This design was run with a modified .lib file in place of the original IHP SG13G2 PDK's. Gate delays, capacitances and power were changed (see the excerpt below), so these are not the results of the original IHP SG13G2. The PDK's .lef, .gds and wire RC files are unchanged.

## src/rtl/prog_instmem_if.sv

```systemverilog
// ---------------------------------------------------------------------------
// prog_instmem_if
//   Bus bundle between a core/loader (master) and the loadable instruction
//   memory prog_instmem (slave).
//
//   Load channel  : ld_valid, ld_ready, ld_data, ld_last
//   Control       : reload, run, prog_len
//   Fetch channel : pc, fetch_en, inst, inst_valid
//   Optional      : par_err (only when INSTMEM_PARITY_EN is defined)
//
//   Load handshake (valid/ready): a word transfers on a rising clk edge where
//   ld_valid && ld_ready are both high. The master holds ld_data/ld_last
//   stable while ld_valid is high and ld_ready is low. The master may raise
//   ld_valid at any time. ld_ready does not depend on ld_valid.
//
//   Parameters: IW instruction width, AW address width.
// ---------------------------------------------------------------------------
interface prog_instmem_if #(
  parameter int IW = 9,
  parameter int AW = 8
);
  logic          ld_valid;
  logic          ld_ready;
  logic [IW-1:0] ld_data;
  logic          ld_last;
  logic          reload;
  logic [AW-1:0] pc;
  logic          fetch_en;
  logic [IW-1:0] inst;
  logic          inst_valid;
  logic          run;
  logic [AW:0]   prog_len;
`ifdef INSTMEM_PARITY_EN
  logic          par_err;
`endif

`ifdef INSTMEM_PARITY_EN
  modport master (
    output ld_valid, ld_data, ld_last, reload, pc, fetch_en,
    input  ld_ready, inst, inst_valid, run, prog_len, par_err
  );
  modport slave (
    input  ld_valid, ld_data, ld_last, reload, pc, fetch_en,
    output ld_ready, inst, inst_valid, run, prog_len, par_err
  );
`else
  modport master (
    output ld_valid, ld_data, ld_last, reload, pc, fetch_en,
    input  ld_ready, inst, inst_valid, run, prog_len
  );
  modport slave (
    input  ld_valid, ld_data, ld_last, reload, pc, fetch_en,
    output ld_ready, inst, inst_valid, run, prog_len
  );
`endif

endinterface

```

## src/rtl/prog_instmem.sv

```systemverilog
// ---------------------------------------------------------------------------
// prog_instmem
//   Loadable instruction memory. After reset it sits in LOAD and accepts
//   program words on the load channel, writing them from address 0 upward.
//   The word flagged ld_last, or the word landing in the last location, ends
//   loading and moves to RUN. In RUN it serves registered fetches with one
//   cycle of latency. Addresses at or beyond prog_len read as NOP. A reload
//   pulse in RUN returns to LOAD with an empty program.
//
//   Optional feature macro: INSTMEM_PARITY_EN
//     Stores an even-parity bit with every word. A fetch whose stored word
//     fails the parity check raises bus.par_err with inst_valid.
//
//   Parameters:
//     IW    instruction width
//     AW    pc / address width
//     DEPTH number of words (2 <= DEPTH <= 2**AW)
//     NOP   value returned for unloaded / out-of-range addresses
//
//   Ports:
//     clk          system clock, rising edge
//     rst_n        asynchronous active-low reset
//     bus          prog_instmem_if.slave (load, fetch, status)
//     dbg_state_o  current FSM state (0 = LOAD, 1 = RUN)
// ---------------------------------------------------------------------------
module prog_instmem #(
  parameter int          IW    = 9,
  parameter int          AW    = 8,
  parameter int          DEPTH = 256,
  parameter logic [IW-1:0] NOP = '0
) (
  input  logic           clk,
  input  logic           rst_n,
  prog_instmem_if.slave  bus,
  output logic           dbg_state_o
);

  localparam int IDXW = (DEPTH > 1) ? $clog2(DEPTH) : 1;
`ifdef INSTMEM_PARITY_EN
  localparam int MW = IW + 1;
`else
  localparam int MW = IW;
`endif

  typedef enum logic {
    LOAD = 1'b0,
    RUN  = 1'b1
  } state_e;

  state_e          state_q;
  logic [IDXW-1:0] wptr_q;
  logic [AW:0]     prog_len_q;
  logic [IW-1:0]   inst_q;
  logic            inst_valid_q;
`ifdef INSTMEM_PARITY_EN
  logic            par_err_q;
`endif

  // Storage is deliberately not reset: prog_len_q gates every read, so stale
  // contents are never visible after reset or reload.
  logic [MW-1:0] mem_q [DEPTH];

  logic          ld_fire;
  logic          ld_done;
  logic          rd_hit;
  logic [MW-1:0] rd_word;
  logic [MW-1:0] wr_word;
  logic          rd_par_bad;

  assign ld_fire = bus.ld_valid && (state_q == LOAD);
  // The final location ends loading even without ld_last, so prog_len_q
  // can never exceed DEPTH.
  assign ld_done = ld_fire && (bus.ld_last || (wptr_q == IDXW'(DEPTH - 1)));

  // prog_len_q <= DEPTH, so a hit also guarantees pc < DEPTH and the
  // truncated index below never aliases.
  assign rd_hit  = ({1'b0, bus.pc} < prog_len_q);
  assign rd_word = mem_q[bus.pc[IDXW-1:0]];

`ifdef INSTMEM_PARITY_EN
  // Even parity over the whole stored word: XOR of all MW bits is zero.
  assign wr_word    = {^bus.ld_data, bus.ld_data};
  assign rd_par_bad = ^rd_word;
`else
  assign wr_word    = bus.ld_data;
  assign rd_par_bad = 1'b0;
`endif

  // Memory write port; active only in LOAD, so never concurrent with a read.
  always_ff @(posedge clk) begin
    if (ld_fire) begin
      mem_q[wptr_q] <= wr_word;
    end
  end

  // Control FSM with registered fetch outputs.
  always_ff @(posedge clk or negedge rst_n) begin
    if (!rst_n) begin
      state_q      <= LOAD;
      wptr_q       <= '0;
      prog_len_q   <= '0;
      inst_q       <= NOP;
      inst_valid_q <= 1'b0;
`ifdef INSTMEM_PARITY_EN
      par_err_q    <= 1'b0;
`endif
    end else begin
      case (state_q)
        LOAD: begin
          // Fetches are ignored while loading.
          inst_q       <= NOP;
          inst_valid_q <= 1'b0;
          if (ld_fire) begin
            wptr_q     <= wptr_q + 1'b1;
            prog_len_q <= prog_len_q + 1'b1;
            if (ld_done) begin
              state_q <= RUN;
            end
          end
        end
        RUN: begin
          if (bus.reload) begin
            // Reload takes priority over a fetch in the same cycle.
            state_q      <= LOAD;
            wptr_q       <= '0;
            prog_len_q   <= '0;
            inst_q       <= NOP;
            inst_valid_q <= 1'b0;
`ifdef INSTMEM_PARITY_EN
            par_err_q    <= 1'b0;
`endif
          end else if (bus.fetch_en) begin
            inst_q       <= rd_hit ? rd_word[IW-1:0] : NOP;
            inst_valid_q <= 1'b1;
`ifdef INSTMEM_PARITY_EN
            par_err_q    <= rd_hit && rd_par_bad;
`endif
          end else begin
            inst_valid_q <= 1'b0;
          end
        end
        default: begin
          state_q <= LOAD;
        end
      endcase
    end
  end

  assign bus.ld_ready   = (state_q == LOAD);
  assign bus.run        = (state_q == RUN);
  assign bus.inst       = inst_q;
  assign bus.inst_valid = inst_valid_q;
  assign bus.prog_len   = prog_len_q;
`ifdef INSTMEM_PARITY_EN
  assign bus.par_err    = par_err_q;
`endif
  assign dbg_state_o    = state_q;

  // Parity is only consumed when the feature is built in.
  logic unused_par;
  assign unused_par = rd_par_bad;

endmodule
```

## src/flat_wrapper.sv

```systemverilog
// flat-port wrapper written by rule: the top's interface ports become plain ports
module prog_instmem_flat 
#(
  parameter int          IW    = 9,
  parameter int          AW    = 8,
  parameter int          DEPTH = 256,
  parameter logic [IW-1:0] NOP = '0
)
  (clk, rst_n, dbg_state_o, bus_ld_valid, bus_ld_data, bus_ld_last, bus_reload, bus_pc, bus_fetch_en, bus_ld_ready, bus_inst, bus_inst_valid, bus_run, bus_prog_len);
  prog_instmem_if #(.IW(IW), .AW(AW)) bus_i ();
  input  logic clk;
  input  logic rst_n;
  output logic dbg_state_o;
  input wire logic [$bits(bus_i.ld_valid)-1:0] bus_ld_valid;
  input wire logic [$bits(bus_i.ld_data)-1:0] bus_ld_data;
  input wire logic [$bits(bus_i.ld_last)-1:0] bus_ld_last;
  input wire logic [$bits(bus_i.reload)-1:0] bus_reload;
  input wire logic [$bits(bus_i.pc)-1:0] bus_pc;
  input wire logic [$bits(bus_i.fetch_en)-1:0] bus_fetch_en;
  output wire logic [$bits(bus_i.ld_ready)-1:0] bus_ld_ready;
  output wire logic [$bits(bus_i.inst)-1:0] bus_inst;
  output wire logic [$bits(bus_i.inst_valid)-1:0] bus_inst_valid;
  output wire logic [$bits(bus_i.run)-1:0] bus_run;
  output wire logic [$bits(bus_i.prog_len)-1:0] bus_prog_len;
  assign bus_i.ld_valid = bus_ld_valid;
  assign bus_i.ld_data = bus_ld_data;
  assign bus_i.ld_last = bus_ld_last;
  assign bus_i.reload = bus_reload;
  assign bus_i.pc = bus_pc;
  assign bus_i.fetch_en = bus_fetch_en;
  assign bus_ld_ready = bus_i.ld_ready;
  assign bus_inst = bus_i.inst;
  assign bus_inst_valid = bus_i.inst_valid;
  assign bus_run = bus_i.run;
  assign bus_prog_len = bus_i.prog_len;
  prog_instmem #(.IW(IW), .AW(AW), .DEPTH(DEPTH), .NOP(NOP)) u_core (.clk(clk), .rst_n(rst_n), .bus(bus_i), .dbg_state_o(dbg_state_o));
endmodule
```

## config.mk

```make
export PLATFORM = ihp-sg13g2
export DESIGN_NAME = prog_instmem_flat
export DESIGN_NICKNAME = d
export VERILOG_FILES = /design/src/rtl/prog_instmem_if.sv /design/src/rtl/prog_instmem.sv /design/src/flat_wrapper.sv
export SDC_FILE = /design/constraint.sdc
export NUM_CORES = 2
export LEC_CHECK = 0
export BUFFER_PORTS_ARGS = -buffer_cell sg13g2_buf_2
export CORE_AREA = 25 25 609 612
export CTS_BUF_LIST = sg13g2_buf_4 sg13g2_buf_8 sg13g2_buf_16
export CTS_CLUSTER_SIZE = 5
export DETAILED_ROUTE_END_ITERATION = 6
export DIE_AREA = 0 0 634 637
export GPL_TIMING_DRIVEN = 0
export LIB_FILES = /design/modified/sg13g2_stdcell_typ_1p20V_25C.lib
export PLACE_DENSITY = 0.8
export SYNTH_ARGS = -nofsm -noshare
export SYNTH_HDL_FRONTEND = slang
export SYNTH_SLANG_ARGS = --single-unit
```

## constraint.sdc

```tcl
create_clock -name clk -period 3.2 [get_ports clk]
set_input_delay 0.64 -clock clk [delete_from_list [all_inputs] [get_ports clk]]
set_output_delay 0.64 -clock clk [all_outputs]
set_load 0.02 [all_outputs]
```

## ihp-sg13g2_excerpts/config.mk

```make
# Some lines of ihp-sg13g2/config.mk
# The design's config.mk overrides what is set with ?=.
export DONT_USE_CELLS += \
sg13g2_lgcp_1 \
sg13g2_sighold \
sg13g2_slgcp_1 \
sg13g2_dfrbp_2
export IO_PLACER_V ?= Metal2
export IO_PLACER_H ?= Metal3
export MIN_ROUTING_LAYER    ?= Metal2
export MAX_ROUTING_LAYER    ?= Metal5
```

## ihp-sg13g2_excerpts/tech.lef

```lef
# Some lines of ihp-sg13g2/lef/sg13g2_tech.lef
LAYER Metal1
  TYPE ROUTING ;
  DIRECTION HORIZONTAL ;
  PITCH 0.42 ;
  WIDTH 0.16 ;
END Metal1
LAYER Metal2
  TYPE ROUTING ;
  DIRECTION VERTICAL ;
  PITCH 0.48 ;
  WIDTH 0.20 ;
END Metal2
LAYER Metal3
  TYPE ROUTING ;
  DIRECTION HORIZONTAL ;
  PITCH 0.42 ;
  WIDTH 0.20 ;
END Metal3
LAYER Metal4
  TYPE ROUTING ;
  DIRECTION VERTICAL ;
  PITCH 0.48 ;
  WIDTH 0.20 ;
END Metal4
LAYER Metal5
  TYPE ROUTING ;
  DIRECTION HORIZONTAL ;
  PITCH 0.42 ;
  WIDTH 0.20 ;
END Metal5
# Some lines of ihp-sg13g2/lef/sg13g2_stdcell.lef
SITE CoreSite
  CLASS CORE ;
  SIZE 0.48 BY 3.78 ;
END CoreSite
```

## ihp-sg13g2_excerpts/setRC.tcl

```tcl
# Some lines of ihp-sg13g2/setRC.tcl
# kohm/um and pF/um, for estimates until the routed wires are extracted.
set_layer_rc -layer Metal2 -resistance 2.53519E-03 -capacitance 1.69121E-04
set_layer_rc -layer Metal3 -resistance 1.54329E-03 -capacitance 1.82832E-04
set_layer_rc -layer Metal4 -resistance 6.31424E-04 -capacitance 1.66454E-04
set_layer_rc -layer Metal5 -resistance 6.84051E-04 -capacitance 8.57431E-05
set_wire_rc -signal -resistance 2.07259E-03 -capacitance 1.73072E-04
set_wire_rc -clock -resistance 2.48603E-03 -capacitance 1.44812E-04
```

## ihp-sg13g2_excerpts/modified/cells.lib

```liberty
/* modified .lib: these are not the original PDK's values */
/* Excerpt of the modified library that the flow read. Cells: for some kinds of gate, the type with
   the most total area after synthesis. It also covers part of the worst setup path after layout.
   Delay tables are given for some arcs of that path, cut to the rows and columns near its slews and
   loads. Of an arc's conditions, only those that set its delay on the path are kept. Further tables
   are examples, with their first few index points only. Everything else is left out. */
/* /design/modified/sg13g2_stdcell_typ_1p20V_25C.lib (modified) */
library (sg13g2_stdcell_typ_1p20V_25C) {
  delay_model : table_lookup;
  capacitive_load_unit (1,pf);
  leakage_power_unit : "1pW";
  time_unit : "1ns";
  voltage_unit : "1V";
  input_threshold_pct_fall : 50;
  input_threshold_pct_rise : 50;
  nom_voltage : 1.2;
  output_threshold_pct_fall : 50;
  output_threshold_pct_rise : 50;
  slew_lower_threshold_pct_fall : 20;
  slew_lower_threshold_pct_rise : 20;
  slew_upper_threshold_pct_fall : 80;
  slew_upper_threshold_pct_rise : 80;
  power_lut_template (POWER_7x7ds1) {
    variable_1 : input_transition_time;
    variable_2 : total_output_net_capacitance;
  }
  lu_table_template (TIMING_DELAY_7x7ds1) {
    variable_1 : input_net_transition;
    variable_2 : total_output_net_capacitance;
  }
  power_lut_template (passive_POWER_7x1ds1) {
    variable_1 : input_transition_time;
  }
  cell (sg13g2_a221oi_1) {
    area : 14.5152;
    cell_leakage_power : 67.8781;
    pin (Y) {
      direction : "output";
      function : "!((A1*A2)+(B1*B2)+C1)";
      timing () {
        related_pin : "A1";
        timing_sense : negative_unate;
        timing_type : combinational;
        when : "(A2 * !B1 * !B2 * !C1)";
        cell_fall (TIMING_DELAY_7x7ds1) {
          index_1 ("0.174, 0.3294");
          index_2 ("0.001, 0.0234, 0.039");
          values ( \
            "0.159758, 0.33179, 0.42932", \
            "0.210659, 0.421168, 0.532688" \
          );
        }
      }
    }
    pin (A1) {
      direction : "input";
      capacitance : 0.00261056;
      rise_capacitance : 0.0025883;
      fall_capacitance : 0.00263283;
    }
    pin (A2) {
      direction : "input";
      capacitance : 0.00264217;
      rise_capacitance : 0.00268467;
      fall_capacitance : 0.00259969;
    }
    pin (B1) {
      direction : "input";
      capacitance : 0.00257359;
      rise_capacitance : 0.00256626;
      fall_capacitance : 0.00258091;
    }
    pin (B2) {
      direction : "input";
      capacitance : 0.00265812;
      rise_capacitance : 0.00271502;
      fall_capacitance : 0.00260123;
    }
    pin (C1) {
      direction : "input";
      capacitance : 0.00251319;
      rise_capacitance : 0.00258137;
      fall_capacitance : 0.00244502;
    }
  }
  cell (sg13g2_and2_1) {
    area : 9.072;
    cell_leakage_power : 63.3006;
    pin (X) {
      direction : "output";
      function : "(A*B)";
      timing () {
        related_pin : "A";
        timing_sense : positive_unate;
        timing_type : combinational;
        cell_rise (TIMING_DELAY_7x7ds1) {
          index_1 ("0.0186, 0.0966");
          index_2 ("0.0234, 0.039");
          values ( \
            "0.232341, 0.30751", \
            "0.289381, 0.36442" \
          );
        }
      }
    }
    pin (A) {
      direction : "input";
      capacitance : 0.00322905;
      rise_capacitance : 0.00323135;
      fall_capacitance : 0.00322674;
    }
    pin (B) {
      direction : "input";
      capacitance : 0.00322087;
      rise_capacitance : 0.00328866;
      fall_capacitance : 0.00315308;
    }
  }
  cell (sg13g2_buf_16) {
    area : 45.36;
    pin (X) {
      direction : "output";
      function : "A";
      timing () {
        related_pin : "A";
        timing_sense : positive_unate;
        timing_type : combinational;
        cell_rise (TIMING_DELAY_7x7ds1) {
          index_1 ("0.0186, 0.0966");
          index_2 ("0.001, 0.3744");
          values ( \
            "0.105223, 0.244291", \
            "0.175987, 0.317299" \
          );
        }
      }
    }
    pin (A) {
      direction : "input";
      capacitance : 0.0160269;
      rise_capacitance : 0.0162957;
      fall_capacitance : 0.0157582;
    }
  }
  cell (sg13g2_buf_8) {
    area : 23.5872;
    cell_leakage_power : 318.637;
    pin (X) {
      direction : "output";
      function : "A";
      timing () {
        related_pin : "A";
        timing_sense : positive_unate;
        timing_type : combinational;
        cell_rise (TIMING_DELAY_7x7ds1) {
          index_1 ("0.0966, 0.174, 0.3294");
          index_2 ("0.001, 0.1872");
          values ( \
            "0.176116, 0.315267", \
            "0.222359, 0.365201", \
            "0.289227, 0.44046" \
          );
        }
      }
      internal_power () {
        related_pin : "A";
        rise_power (POWER_7x7ds1) {
          index_1 ("0.0186, 0.0966, 0.174");
          index_2 ("0.001, 0.1872, 0.312");
          values ( \
            "0.0391204, 0.0435945, 0.0438208", \
            "0.0383497, 0.0414457, 0.0425162", \
            "0.0388313, 0.0407977, 0.0410421" \
          );
        }
      }
    }
    pin (A) {
      direction : "input";
      capacitance : 0.00805183;
      rise_capacitance : 0.00818632;
      fall_capacitance : 0.00791736;
    }
  }
  cell (sg13g2_dfrbpq_1) {
    area : 48.9888;
    cell_leakage_power : 239.943;
    pin (Q) {
      direction : "output";
      function : "IQ";
      timing () {
        related_pin : "CLK";
        timing_sense : non_unate;
        timing_type : rising_edge;
        cell_rise (TIMING_DELAY_7x7ds1) {
          index_1 ("0.0186, 0.0966");
          index_2 ("0.001, 0.0234");
          values ( \
            "0.27042, 0.383292", \
            "0.335418, 0.449284" \
          );
        }
      }
    }
    pin (CLK) {
      direction : "input";
      capacitance : 0.00265889;
      rise_capacitance : 0.00285058;
      fall_capacitance : 0.00243526;
      internal_power () {
        rise_power (passive_POWER_7x1ds1) {
          index_1 ("0.0186, 0.0966");
          values ( \
            "0.00883744, 0.0085284" \
          );
        }
      }
    }
    pin (D) {
      direction : "input";
      capacitance : 0.00136284;
      rise_capacitance : 0.00135315;
      fall_capacitance : 0.00137253;
    }
    pin (RESET_B) {
      direction : "input";
      capacitance : 0.00488319;
      rise_capacitance : 0.00489273;
      fall_capacitance : 0.00487524;
    }
    ff (IQ,IQN) {
      clear : "RESET_B'";
      clocked_on : "CLK";
      next_state : "D";
    }
  }
  cell (sg13g2_inv_1) {
    area : 5.4432;
    cell_leakage_power : 30.8716;
    pin (Y) {
      direction : "output";
      function : "!(A)";
      timing () {
        related_pin : "A";
        timing_sense : negative_unate;
        timing_type : combinational;
        cell_rise (TIMING_DELAY_7x7ds1) {
          index_1 ("0.0186, 0.0966, 0.174");
          index_2 ("0.001, 0.0234");
          values ( \
            "0.0341374, 0.140929", \
            "0.0661234, 0.211449", \
            "0.0821024, 0.26731" \
          );
        }
      }
    }
    pin (A) {
      direction : "input";
      capacitance : 0.00321154;
      rise_capacitance : 0.0032695;
      fall_capacitance : 0.0031536;
    }
  }
  cell (sg13g2_mux2_1) {
    area : 18.144;
    cell_leakage_power : 160.12;
    pin (X) {
      direction : "output";
      function : "(!S*A0)+(S*A1)";
      timing () {
        related_pin : "A0";
        timing_sense : positive_unate;
        timing_type : combinational;
        cell_rise (TIMING_DELAY_7x7ds1) {
          index_1 ("0.0186, 0.0966");
          index_2 ("0.001, 0.0234");
          values ( \
            "0.0925374, 0.175255", \
            "0.134134, 0.217242" \
          );
        }
      }
      internal_power () {
        related_pin : "S";
        rise_power (POWER_7x7ds1) {
          index_1 ("0.0186, 0.0966");
          index_2 ("0.001, 0.0234, 0.039");
          values ( \
            "0.0087137, 0.00907908, 0.00910548", \
            "0.00862601, 0.00897286, 0.00902892" \
          );
        }
      }
    }
    pin (A0) {
      direction : "input";
      capacitance : 0.00333666;
      rise_capacitance : 0.00338761;
      fall_capacitance : 0.0032857;
    }
    pin (A1) {
      direction : "input";
      capacitance : 0.00346153;
      rise_capacitance : 0.00351228;
      fall_capacitance : 0.00341078;
    }
    pin (S) {
      direction : "input";
      capacitance : 0.00606037;
      rise_capacitance : 0.00611591;
      fall_capacitance : 0.00600484;
    }
  }
  cell (sg13g2_nand2_1) {
    area : 7.2576;
    cell_leakage_power : 44.6851;
    pin (Y) {
      direction : "output";
      function : "!(A*B)";
    }
    pin (A) {
      direction : "input";
      capacitance : 0.00308795;
      rise_capacitance : 0.00313257;
      fall_capacitance : 0.00304332;
    }
    pin (B) {
      direction : "input";
      capacitance : 0.00318659;
      rise_capacitance : 0.00331275;
      fall_capacitance : 0.00306041;
    }
  }
  cell (sg13g2_nand4_1) {
    area : 10.8864;
    pin (Y) {
      direction : "output";
      function : "!(A*B*C*D)";
      timing () {
        related_pin : "D";
        timing_sense : negative_unate;
        timing_type : combinational;
        cell_fall (TIMING_DELAY_7x7ds1) {
          index_1 ("0.6408, 1.263, 2.5074");
          index_2 ("0.0234, 0.039");
          values ( \
            "0.658908, 0.869858", \
            "0.829207, 1.06964", \
            "1.08178, 1.38116" \
          );
        }
      }
    }
    pin (A) {
      direction : "input";
      capacitance : 0.003072;
      rise_capacitance : 0.00310564;
      fall_capacitance : 0.00303835;
    }
    pin (B) {
      direction : "input";
      capacitance : 0.00322106;
      rise_capacitance : 0.00332447;
      fall_capacitance : 0.00311765;
    }
    pin (C) {
      direction : "input";
      capacitance : 0.0032411;
      rise_capacitance : 0.00335811;
      fall_capacitance : 0.0031241;
    }
    pin (D) {
      direction : "input";
      capacitance : 0.00320929;
      rise_capacitance : 0.00333976;
      fall_capacitance : 0.00307884;
    }
  }
  cell (sg13g2_nor2_1) {
    area : 7.2576;
    cell_leakage_power : 46.4372;
    pin (Y) {
      direction : "output";
      function : "!(A+B)";
      timing () {
        related_pin : "A";
        timing_sense : negative_unate;
        timing_type : combinational;
        cell_rise (TIMING_DELAY_7x7ds1) {
          index_1 ("0.0186, 0.0966, 0.174");
          index_2 ("0.001, 0.0234");
          values ( \
            "0.049079, 0.202313", \
            "0.0767644, 0.238727", \
            "0.0918076, 0.270499" \
          );
        }
      }
    }
    pin (A) {
      direction : "input";
      capacitance : 0.00291905;
      rise_capacitance : 0.00289169;
      fall_capacitance : 0.00294641;
    }
    pin (B) {
      direction : "input";
      capacitance : 0.0028023;
      rise_capacitance : 0.00287306;
      fall_capacitance : 0.00273153;
    }
  }
  cell (sg13g2_o21ai_1) {
    area : 9.072;
    cell_leakage_power : 75.984;
    pin (Y) {
      direction : "output";
      function : "!((A1+A2)*B1)";
      timing () {
        related_pin : "B1";
        timing_sense : negative_unate;
        timing_type : combinational;
        when : "(!A1 * A2)";
        cell_rise (TIMING_DELAY_7x7ds1) {
          index_1 ("0.174, 0.3294");
          index_2 ("0.039, 0.0648");
          values ( \
            "0.446314, 0.610039", \
            "0.577074, 0.760631" \
          );
        }
      }
    }
    pin (A1) {
      direction : "input";
      capacitance : 0.0030344;
      rise_capacitance : 0.00311776;
      fall_capacitance : 0.00295103;
    }
    pin (A2) {
      direction : "input";
      capacitance : 0.00300654;
      rise_capacitance : 0.00317479;
      fall_capacitance : 0.00283829;
    }
    pin (B1) {
      direction : "input";
      capacitance : 0.00288867;
      rise_capacitance : 0.00296966;
      fall_capacitance : 0.00280768;
    }
  }
  cell (sg13g2_or2_1) {
    area : 9.072;
    cell_leakage_power : 80.4265;
    pin (X) {
      direction : "output";
      function : "(A+B)";
    }
    pin (A) {
      direction : "input";
      capacitance : 0.00224656;
      rise_capacitance : 0.00223796;
      fall_capacitance : 0.00225515;
    }
    pin (B) {
      direction : "input";
      capacitance : 0.00209038;
      rise_capacitance : 0.00213755;
      fall_capacitance : 0.0020432;
    }
  }
  cell (sg13g2_or4_1) {
    area : 14.5152;
    pin (X) {
      direction : "output";
      function : "(A+B+C+D)";
      timing () {
        related_pin : "D";
        timing_sense : positive_unate;
        timing_type : combinational;
        cell_fall (TIMING_DELAY_7x7ds1) {
          index_1 ("0.3294, 0.6408, 1.263");
          index_2 ("0.001, 0.0234, 0.039");
          values ( \
            "0.269945, 0.375021, 0.424708", \
            "0.335686, 0.44577, 0.495823", \
            "0.420651, 0.545947, 0.598151" \
          );
        }
      }
    }
    pin (A) {
      direction : "input";
      capacitance : 0.00235494;
      rise_capacitance : 0.00236693;
      fall_capacitance : 0.00234296;
    }
    pin (B) {
      direction : "input";
      capacitance : 0.00227241;
      rise_capacitance : 0.00230435;
      fall_capacitance : 0.00224047;
    }
    pin (C) {
      direction : "input";
      capacitance : 0.00224259;
      rise_capacitance : 0.00228899;
      fall_capacitance : 0.00219621;
    }
    pin (D) {
      direction : "input";
      capacitance : 0.00216788;
      rise_capacitance : 0.00226278;
      fall_capacitance : 0.00207299;
    }
  }
  cell (sg13g2_tiehi) {
    area : 7.2576;
    cell_leakage_power : 39.4849;
    pin (L_HI) {
      direction : "output";
      function : "1";
    }
  }
  cell (sg13g2_xnor2_1) {
    area : 14.5152;
    cell_leakage_power : 89.5928;
    pin (Y) {
      direction : "output";
      function : "!(A^B)";
      timing () {
        related_pin : "A";
        timing_sense : non_unate;
        timing_type : combinational;
        cell_rise (TIMING_DELAY_7x7ds1) {
          index_1 ("0.0186, 0.0966, 0.174");
          index_2 ("0.001, 0.0234");
          values ( \
            "0.0652753, 0.223698", \
            "0.0983254, 0.2623", \
            "0.118857, 0.29564" \
          );
        }
      }
    }
    pin (A) {
      direction : "input";
      capacitance : 0.0069148;
      rise_capacitance : 0.00695563;
      fall_capacitance : 0.00687398;
    }
    pin (B) {
      direction : "input";
      capacitance : 0.00625862;
      rise_capacitance : 0.00628482;
      fall_capacitance : 0.00623242;
    }
  }
}
```

The following results are with the modified .lib, not the original.
### Cells and area after synthesis, for the excerpt's cell types

Cells by type
* dfrbpq_1: number 2332, area 114241.9 sq um
* mux2_1: number 2473, area 44870.1 sq um
* buf_8: number 181, area 4269.3 sq um
* buf_16: number 42, area 1905.1 sq um
* nor2_1: number 238, area 1727.3 sq um
* nand2_1: number 171, area 1241.0 sq um
* o21ai_1: number 104, area 943.5 sq um
* a221oi_1: number 56, area 812.9 sq um
* and2_1: number 40, area 362.9 sq um
* nand4_1: number 21, area 228.6 sq um
* or2_1: number 19, area 172.4 sq um
* or4_1: number 8, area 116.1 sq um
* inv_1: number 16, area 87.1 sq um
* xnor2_1: number 5, area 72.6 sq um
* tiehi: number 1, area 7.3 sq um
* other types (28): number 1649, area 32760.5 sq um
* all cells: number 7356, area 203818.5 sq um

### Worst setup path after layout, arc by arc

With extracted wires. A load is pins plus wire; the timer also models wire resistance, so a delay can differ from the table's value at that load.

* path kind: input-to-reg
* arrival at the input port: 0.6400 ns

Arc by arc
* buf_16: timing arc A->X, edge in and out rise->rise, input wire delay 0.0004 ns, slew at the input 0.0009 ns, load 0.0974 pF, arc delay 0.1204 ns, output arrival 0.7608 ns
* buf_2: timing arc A->X, edge in and out rise->rise, input wire delay 0.0092 ns, slew at the input 0.0699 ns, load 0.0149 pF, arc delay 0.1921 ns, output arrival 0.9622 ns
* and2_1: timing arc A->X, edge in and out rise->rise, input wire delay 0.0001 ns, slew at the input 0.0794 ns, load 0.0378 pF, arc delay 0.3455 ns, output arrival 1.3078 ns
* buf_2: timing arc A->X, edge in and out rise->rise, input wire delay 0.0017 ns, slew at the input 0.2760 ns, load 0.0224 pF, arc delay 0.3306 ns, output arrival 1.6400 ns
* buf_8: timing arc A->X, edge in and out rise->rise, input wire delay 0.0003 ns, slew at the input 0.1176 ns, load 0.0745 pF, arc delay 0.2430 ns, output arrival 1.8833 ns
* buf_4: timing arc A->X, edge in and out rise->rise, input wire delay 0.0007 ns, slew at the input 0.0971 ns, load 0.1588 pF, arc delay 0.4309 ns, output arrival 2.3149 ns
* a221oi_1: timing arc A1->Y, edge in and out rise->fall, input wire delay 0.0121 ns, slew at the input 0.3203 ns, load 0.0036 pF, arc delay 0.2314 ns, output arrival 2.5583 ns
* o21ai_1: timing arc B1->Y, edge in and out fall->rise, input wire delay 0.0000 ns, slew at the input 0.1766 ns, load 0.0584 pF, arc delay 0.5695 ns, output arrival 3.1279 ns
* nand4_1: timing arc D->Y, edge in and out rise->fall, input wire delay 0.0041 ns, slew at the input 1.0897 ns, load 0.0344 pF, arc delay 0.9442 ns, output arrival 4.0761 ns
* or4_1: timing arc D->X, edge in and out fall->fall, input wire delay 0.0016 ns, slew at the input 0.7496 ns, load 0.0055 pF, arc delay 0.3732 ns, output arrival 4.4510 ns
* o21ai_1: timing arc A2->Y, edge in and out fall->rise, input wire delay 0.0001 ns, slew at the input 0.0772 ns, load 0.0031 pF, arc delay 0.1778 ns, output arrival 4.6288 ns

* arrival time: 4.6288 ns
* required time: 3.9603 ns
* path slack: -0.6685 ns

The following results are with the modified .lib, not the original.
==> results <==
- The flow ran to the end, but the final reports show violations.
- The checks that failed: max-fanout violations, negative setup slack.
- In this run the cell area of the synthesized design comes to 204000 sq um.
- The clock slew at the register clock pins of the worst setup and hold paths is 0.04 ns.
- CTS built an H-tree with a depth of 7.
- The max-fanout violation count is 5.
- After synthesis the netlist holds a flip-flop and latch count of 2332.
- Of the total power, the share spent switching nets is 19.0%.
- At the end of routability-driven placement, the weighted congestion stood at 0.664.
- In the layout the commonest cells are mux2_1 (2472), dfrbpq_1 (2331), tiehi (2304), buf_16 (817), buf_1 (614).
- On the critical path the largest part of the delay comes from simple AND/OR/NAND/NOR gates.
- The total CTS buffers is 612.
- The site row count is 154.
- The total count of max-transition violations in the final report was 0.
- The number of DRC markers in iteration 0 is 11800.
- The largest stage delay on the critical path is 0.94 ns.
- The hold violation count in the final report is 0.
- The peak fanout along the critical path is 8.
- The overall power after layout is 81.3 mW.
- The count of warnings emitted by yosys is 1.
- The cell-internal power is 65.8 mW.
- The number of global-route vias before repair is 80100.
- During I/O placement, the number of pins put on the boundary was 45.
- The number of nets in the layout is 11200.
- For this run, the top clock speed supported by timing is 258 MHz.
- The initial antenna violation count is 12.
- The design received a total of 0 well taps at floorplan.
- The number of vias in the routed layout is 86300.
- The HPWL after detailed placement is 565000 um.
- The element type at the critical path end is a register.
- The required arrival time at the worst endpoint is 3.96 ns.
- The sum of Metal3 wire segment lengths after detailed routing is 310000 um.
- In this run the horizontal extent of the chip is 634 um.
- Counting the fill cells in the layout gives 10500.
- Synthesis handed over a netlist of 7356 instances.
- The post-route minimum period is 3.87 ns.
- Summing the sequential cell areas from Yosys gives 56.1% of the chip area.
- Along the worst hold path, the cell count comes to 5.
- The switching power of the nets is 15.4 mW.
- Adding up every negative setup slack in the final design gives -19.75 ns.
- Counting along the longest clock path gives a buffer depth of 4.
- The clock network burns 52.9% of the power.
- The count of port buffers added during placement is 26.
- Setup slack on the worst reg-to-reg path comes out at -0.34 ns.
- Setup repair after global routing could not meet its margin everywhere.
- The final design utilization is 78.4%.
- The final routed wire length divided by cell count is 68.0 um.
- Global routing finished with a remaining overflow of 0.
- The worst setup path is of the input pin to register kind.
- The worst setup path is launched from an input pin.
- The number of buffers and inverters on the critical path is 5.
- The first detailed-routing pass took 7 iterations.
- The most frequently used flop master after synthesis is dfrbpq_1.
- The smallest setup slack after layout is -0.669 ns.
- The fraction of layout cells with a size suffix above 1 is 16.9%.
- The first global-routing pass estimated 959000 um of wire.
- At the pin with the least slew margin, the transition time is 1.87 ns.
- The worst min-delay path class is input pin to register.
- The final layout contains routed wiring with a total length of 762000 um.
- Setup violations remaining at the end of the flow were counted as 192.
- The leakage power is 4400 nW.
- The share of power burned in combinational logic is 7.3%.
- At the worst endpoint, the arrival time is 4.63 ns.
- TritonCTS built the clock tree.
- The starting density of the core is 60.0%.
- Clock latency on the worst-skew pair, taken at its later pin, is 1.05 ns.
- The number of sinks on the clock net is 2332.
- Registers are responsible for 39.9% of the overall power.
- In this run, post-CTS hold repair placed 0 buffers.
- The final cycle utilization of the critical path is 121%.
- After synthesis, the netlist uses 43 different library cells.
- The logic depth of the worst register-to-register path is 7.
- The number of vias per cell after detailed routing is 7.70.
- For this design the ratio of total power to cell area is 305 nW/um^2.
- The Metal2 layer wirelength in the final routing is 289000 um.
- The count of cell instances traversed by the critical path is 11.
- The root buffer cell is buf_16.
- The clock skew after layout is 0.0469 ns.
- Entering global routing, the biggest net connects 17 pins.
- Traced cell by cell, the critical path runs through buf_16 -> buf_2 -> and2_1 -> buf_2 -> buf_8 -> buf_4 -> a221oi_1 -> o21ai_1 -> nand4_1 -> or4_1 -> o21ai_1.
- After detailed routing, the number of remaining DRC violations is 0.
- Leaving out fill and tap cells, the most frequent cell in the layout is mux2_1.
- From synthesis to final layout, the design area changed by 30.7%.
- The average instance in the mapped netlist occupies 27.7 sq um.
- The total Metal4 wirelength after detailed routing is 127000 um.
- The number of violations of the max-capacitance limit is 0.
- The number of routed nets with antenna violations is 0.
- The floorplan step defined a core boundary enclosing 339000 sq um.
- IR analysis of the VDD net gives a maximum drop of 15.4 mV.
- The overall die area is 404000 sq um.
- Among all stages on the critical path, the largest delay is contributed by nand4_1.
- The worst hold slack across all endpoints is 0.281 ns.
- Headroom to the max-slew limit came out at 25.6%.
- The die height is 637 um.
- The overall global routing resource usage is 23.2%.
## power by group through the flow
stage                     Sequential (mW)  Clock, mW  Combinational [mW]
final                                32.4       43.0                5.91
after global routing                 32.4       43.6                5.87
after CTS                            32.4       42.3                5.43
after detailed placement             32.8          0                5.25
after global placement               32.8          0                4.56
after floorplan                      32.7          0                2.78
## cells in the mapped netlist (4+ instances only)
cell type / n / share of area, %
a221oi_1: 56 / 0.40
a21oi_1: 42 / 0.19
buf_1: 289 / 1.0
and2_1: 40 / 0.18
nor2b_1: 42 / 0.19
o21ai_1: 104 / 0.46
nor2_1: 238 / 0.85
buf_8: 181 / 2.1
dfrbpq_1: 2332 / 56
nand2_2: 32 / 0.17
a22oi_1: 57 / 0.30
xor2_1: 4 / 0.028
xnor2_1: 5 / 0.036
nor3_1: 29 / 0.13
a21o_1: 5 / 0.031
mux4_1: 576 / 11
mux2_1: 2473 / 22
buf_2: 130 / 0.58
nor2b_2: 5 / 0.031
inv_1: 16 / 0.043
or2_1: 19 / 0.085
or4_1: 8 / 0.057
nand2_1: 171 / 0.61
nand4_1: 21 / 0.11
nand3_1: 74 / 0.33
nor4_1: 16 / 0.085
nand2b_1: 80 / 0.36
nand3b_1: 4 / 0.025
buf_16: 42 / 0.93
buf_4: 234 / 1.7
inv_2: 6 / 0.021
nor2_2: 9 / 0.048
## kinds of logic after synthesis
kind of cell    synth area share (%)
compound gates                  1.38
flops                           56.1
simple gates                    3.34
buf+inv                         6.38
other cells                  0.00356
mux                             32.8
xor+xnor                      0.0641
## registers in the layout, summed over array words and instances (netlist names)
signal,count
u_core.bus.inst_valid,1
u_core.bus.run,1
u_core.mem_q,2304
u_core.wptr_q,8
u_core.bus.prog_len,9
u_core.bus.inst,9
## path summary, 6_finish.rpt
kind | startpoint | to
max in group asynchronous | rst_n | u_core.bus.inst[2]
hold reg to reg | u_core.mem_q[83][2] | u_core.mem_q[83][2]
hold / removal | bus_reload | u_core.bus.prog_len[1]
setup reg to reg | u_core.mem_q[41][3] | u_core.bus.inst[3]
setup / recovery | bus_pc[1] | u_core.bus.inst[3]
min in group asynchronous | rst_n | u_core.wptr_q[6]
## routing by layer
metal / global-route usage [%] / part of all wire, % / up-vias
Metal2: 45.6 / 38 / 41800
Metal3: 35.4 / 41 / 7952
Metal4: 10.4 / 17 / 1679
Metal1: - / - / 34800
Metal5: 2.89 / 4.8 / -
## tightest hold or removal path, stage by stage
cell	delay (ns)
buf_4	0.12
inv_2	0.07
nor2_1	0.07
buf_1	0.20
nor2_1	0.09
## stage by stage
stage,setup WS [ns],instance area (sq um),cells
2_1_floorplan,0.521,221000,9659
3_3_place_gp,-2.11,221000,9685
3_5_place_dp,-6.13,226000,10400
4_1_cts,-0.235,264000,11100
5_1_grt,-0.196,266000,11200
6_report,-0.669,266000,11200
## area by class of cell
type / count / area [sq um] / area share (%)
Clock buffer: 658 / 29800 / 11.2
Multi-Input combinational cell: 4123 / 76700 / 28.8
Antenna cell: 22 / 120 / 0.0450
Sequential cell: 2332 / 114000 / 42.9
Tie cell: 2304 / 16700 / 6.28
Timing Repair Buffer: 873 / 14200 / 5.35
Inverter: 24 / 167 / 0.0627
Buffer: 870 / 14200 / 5.34
## repair_timing
item | in CTS | in global routing
pin swaps | 57 | 56
endpoints found under the setup margin | 2231 | 1623
gates resized for setup | 1152 | 225
setup buffers | 71 | 48
Note: power is estimated with default switching activity, not from simulation.
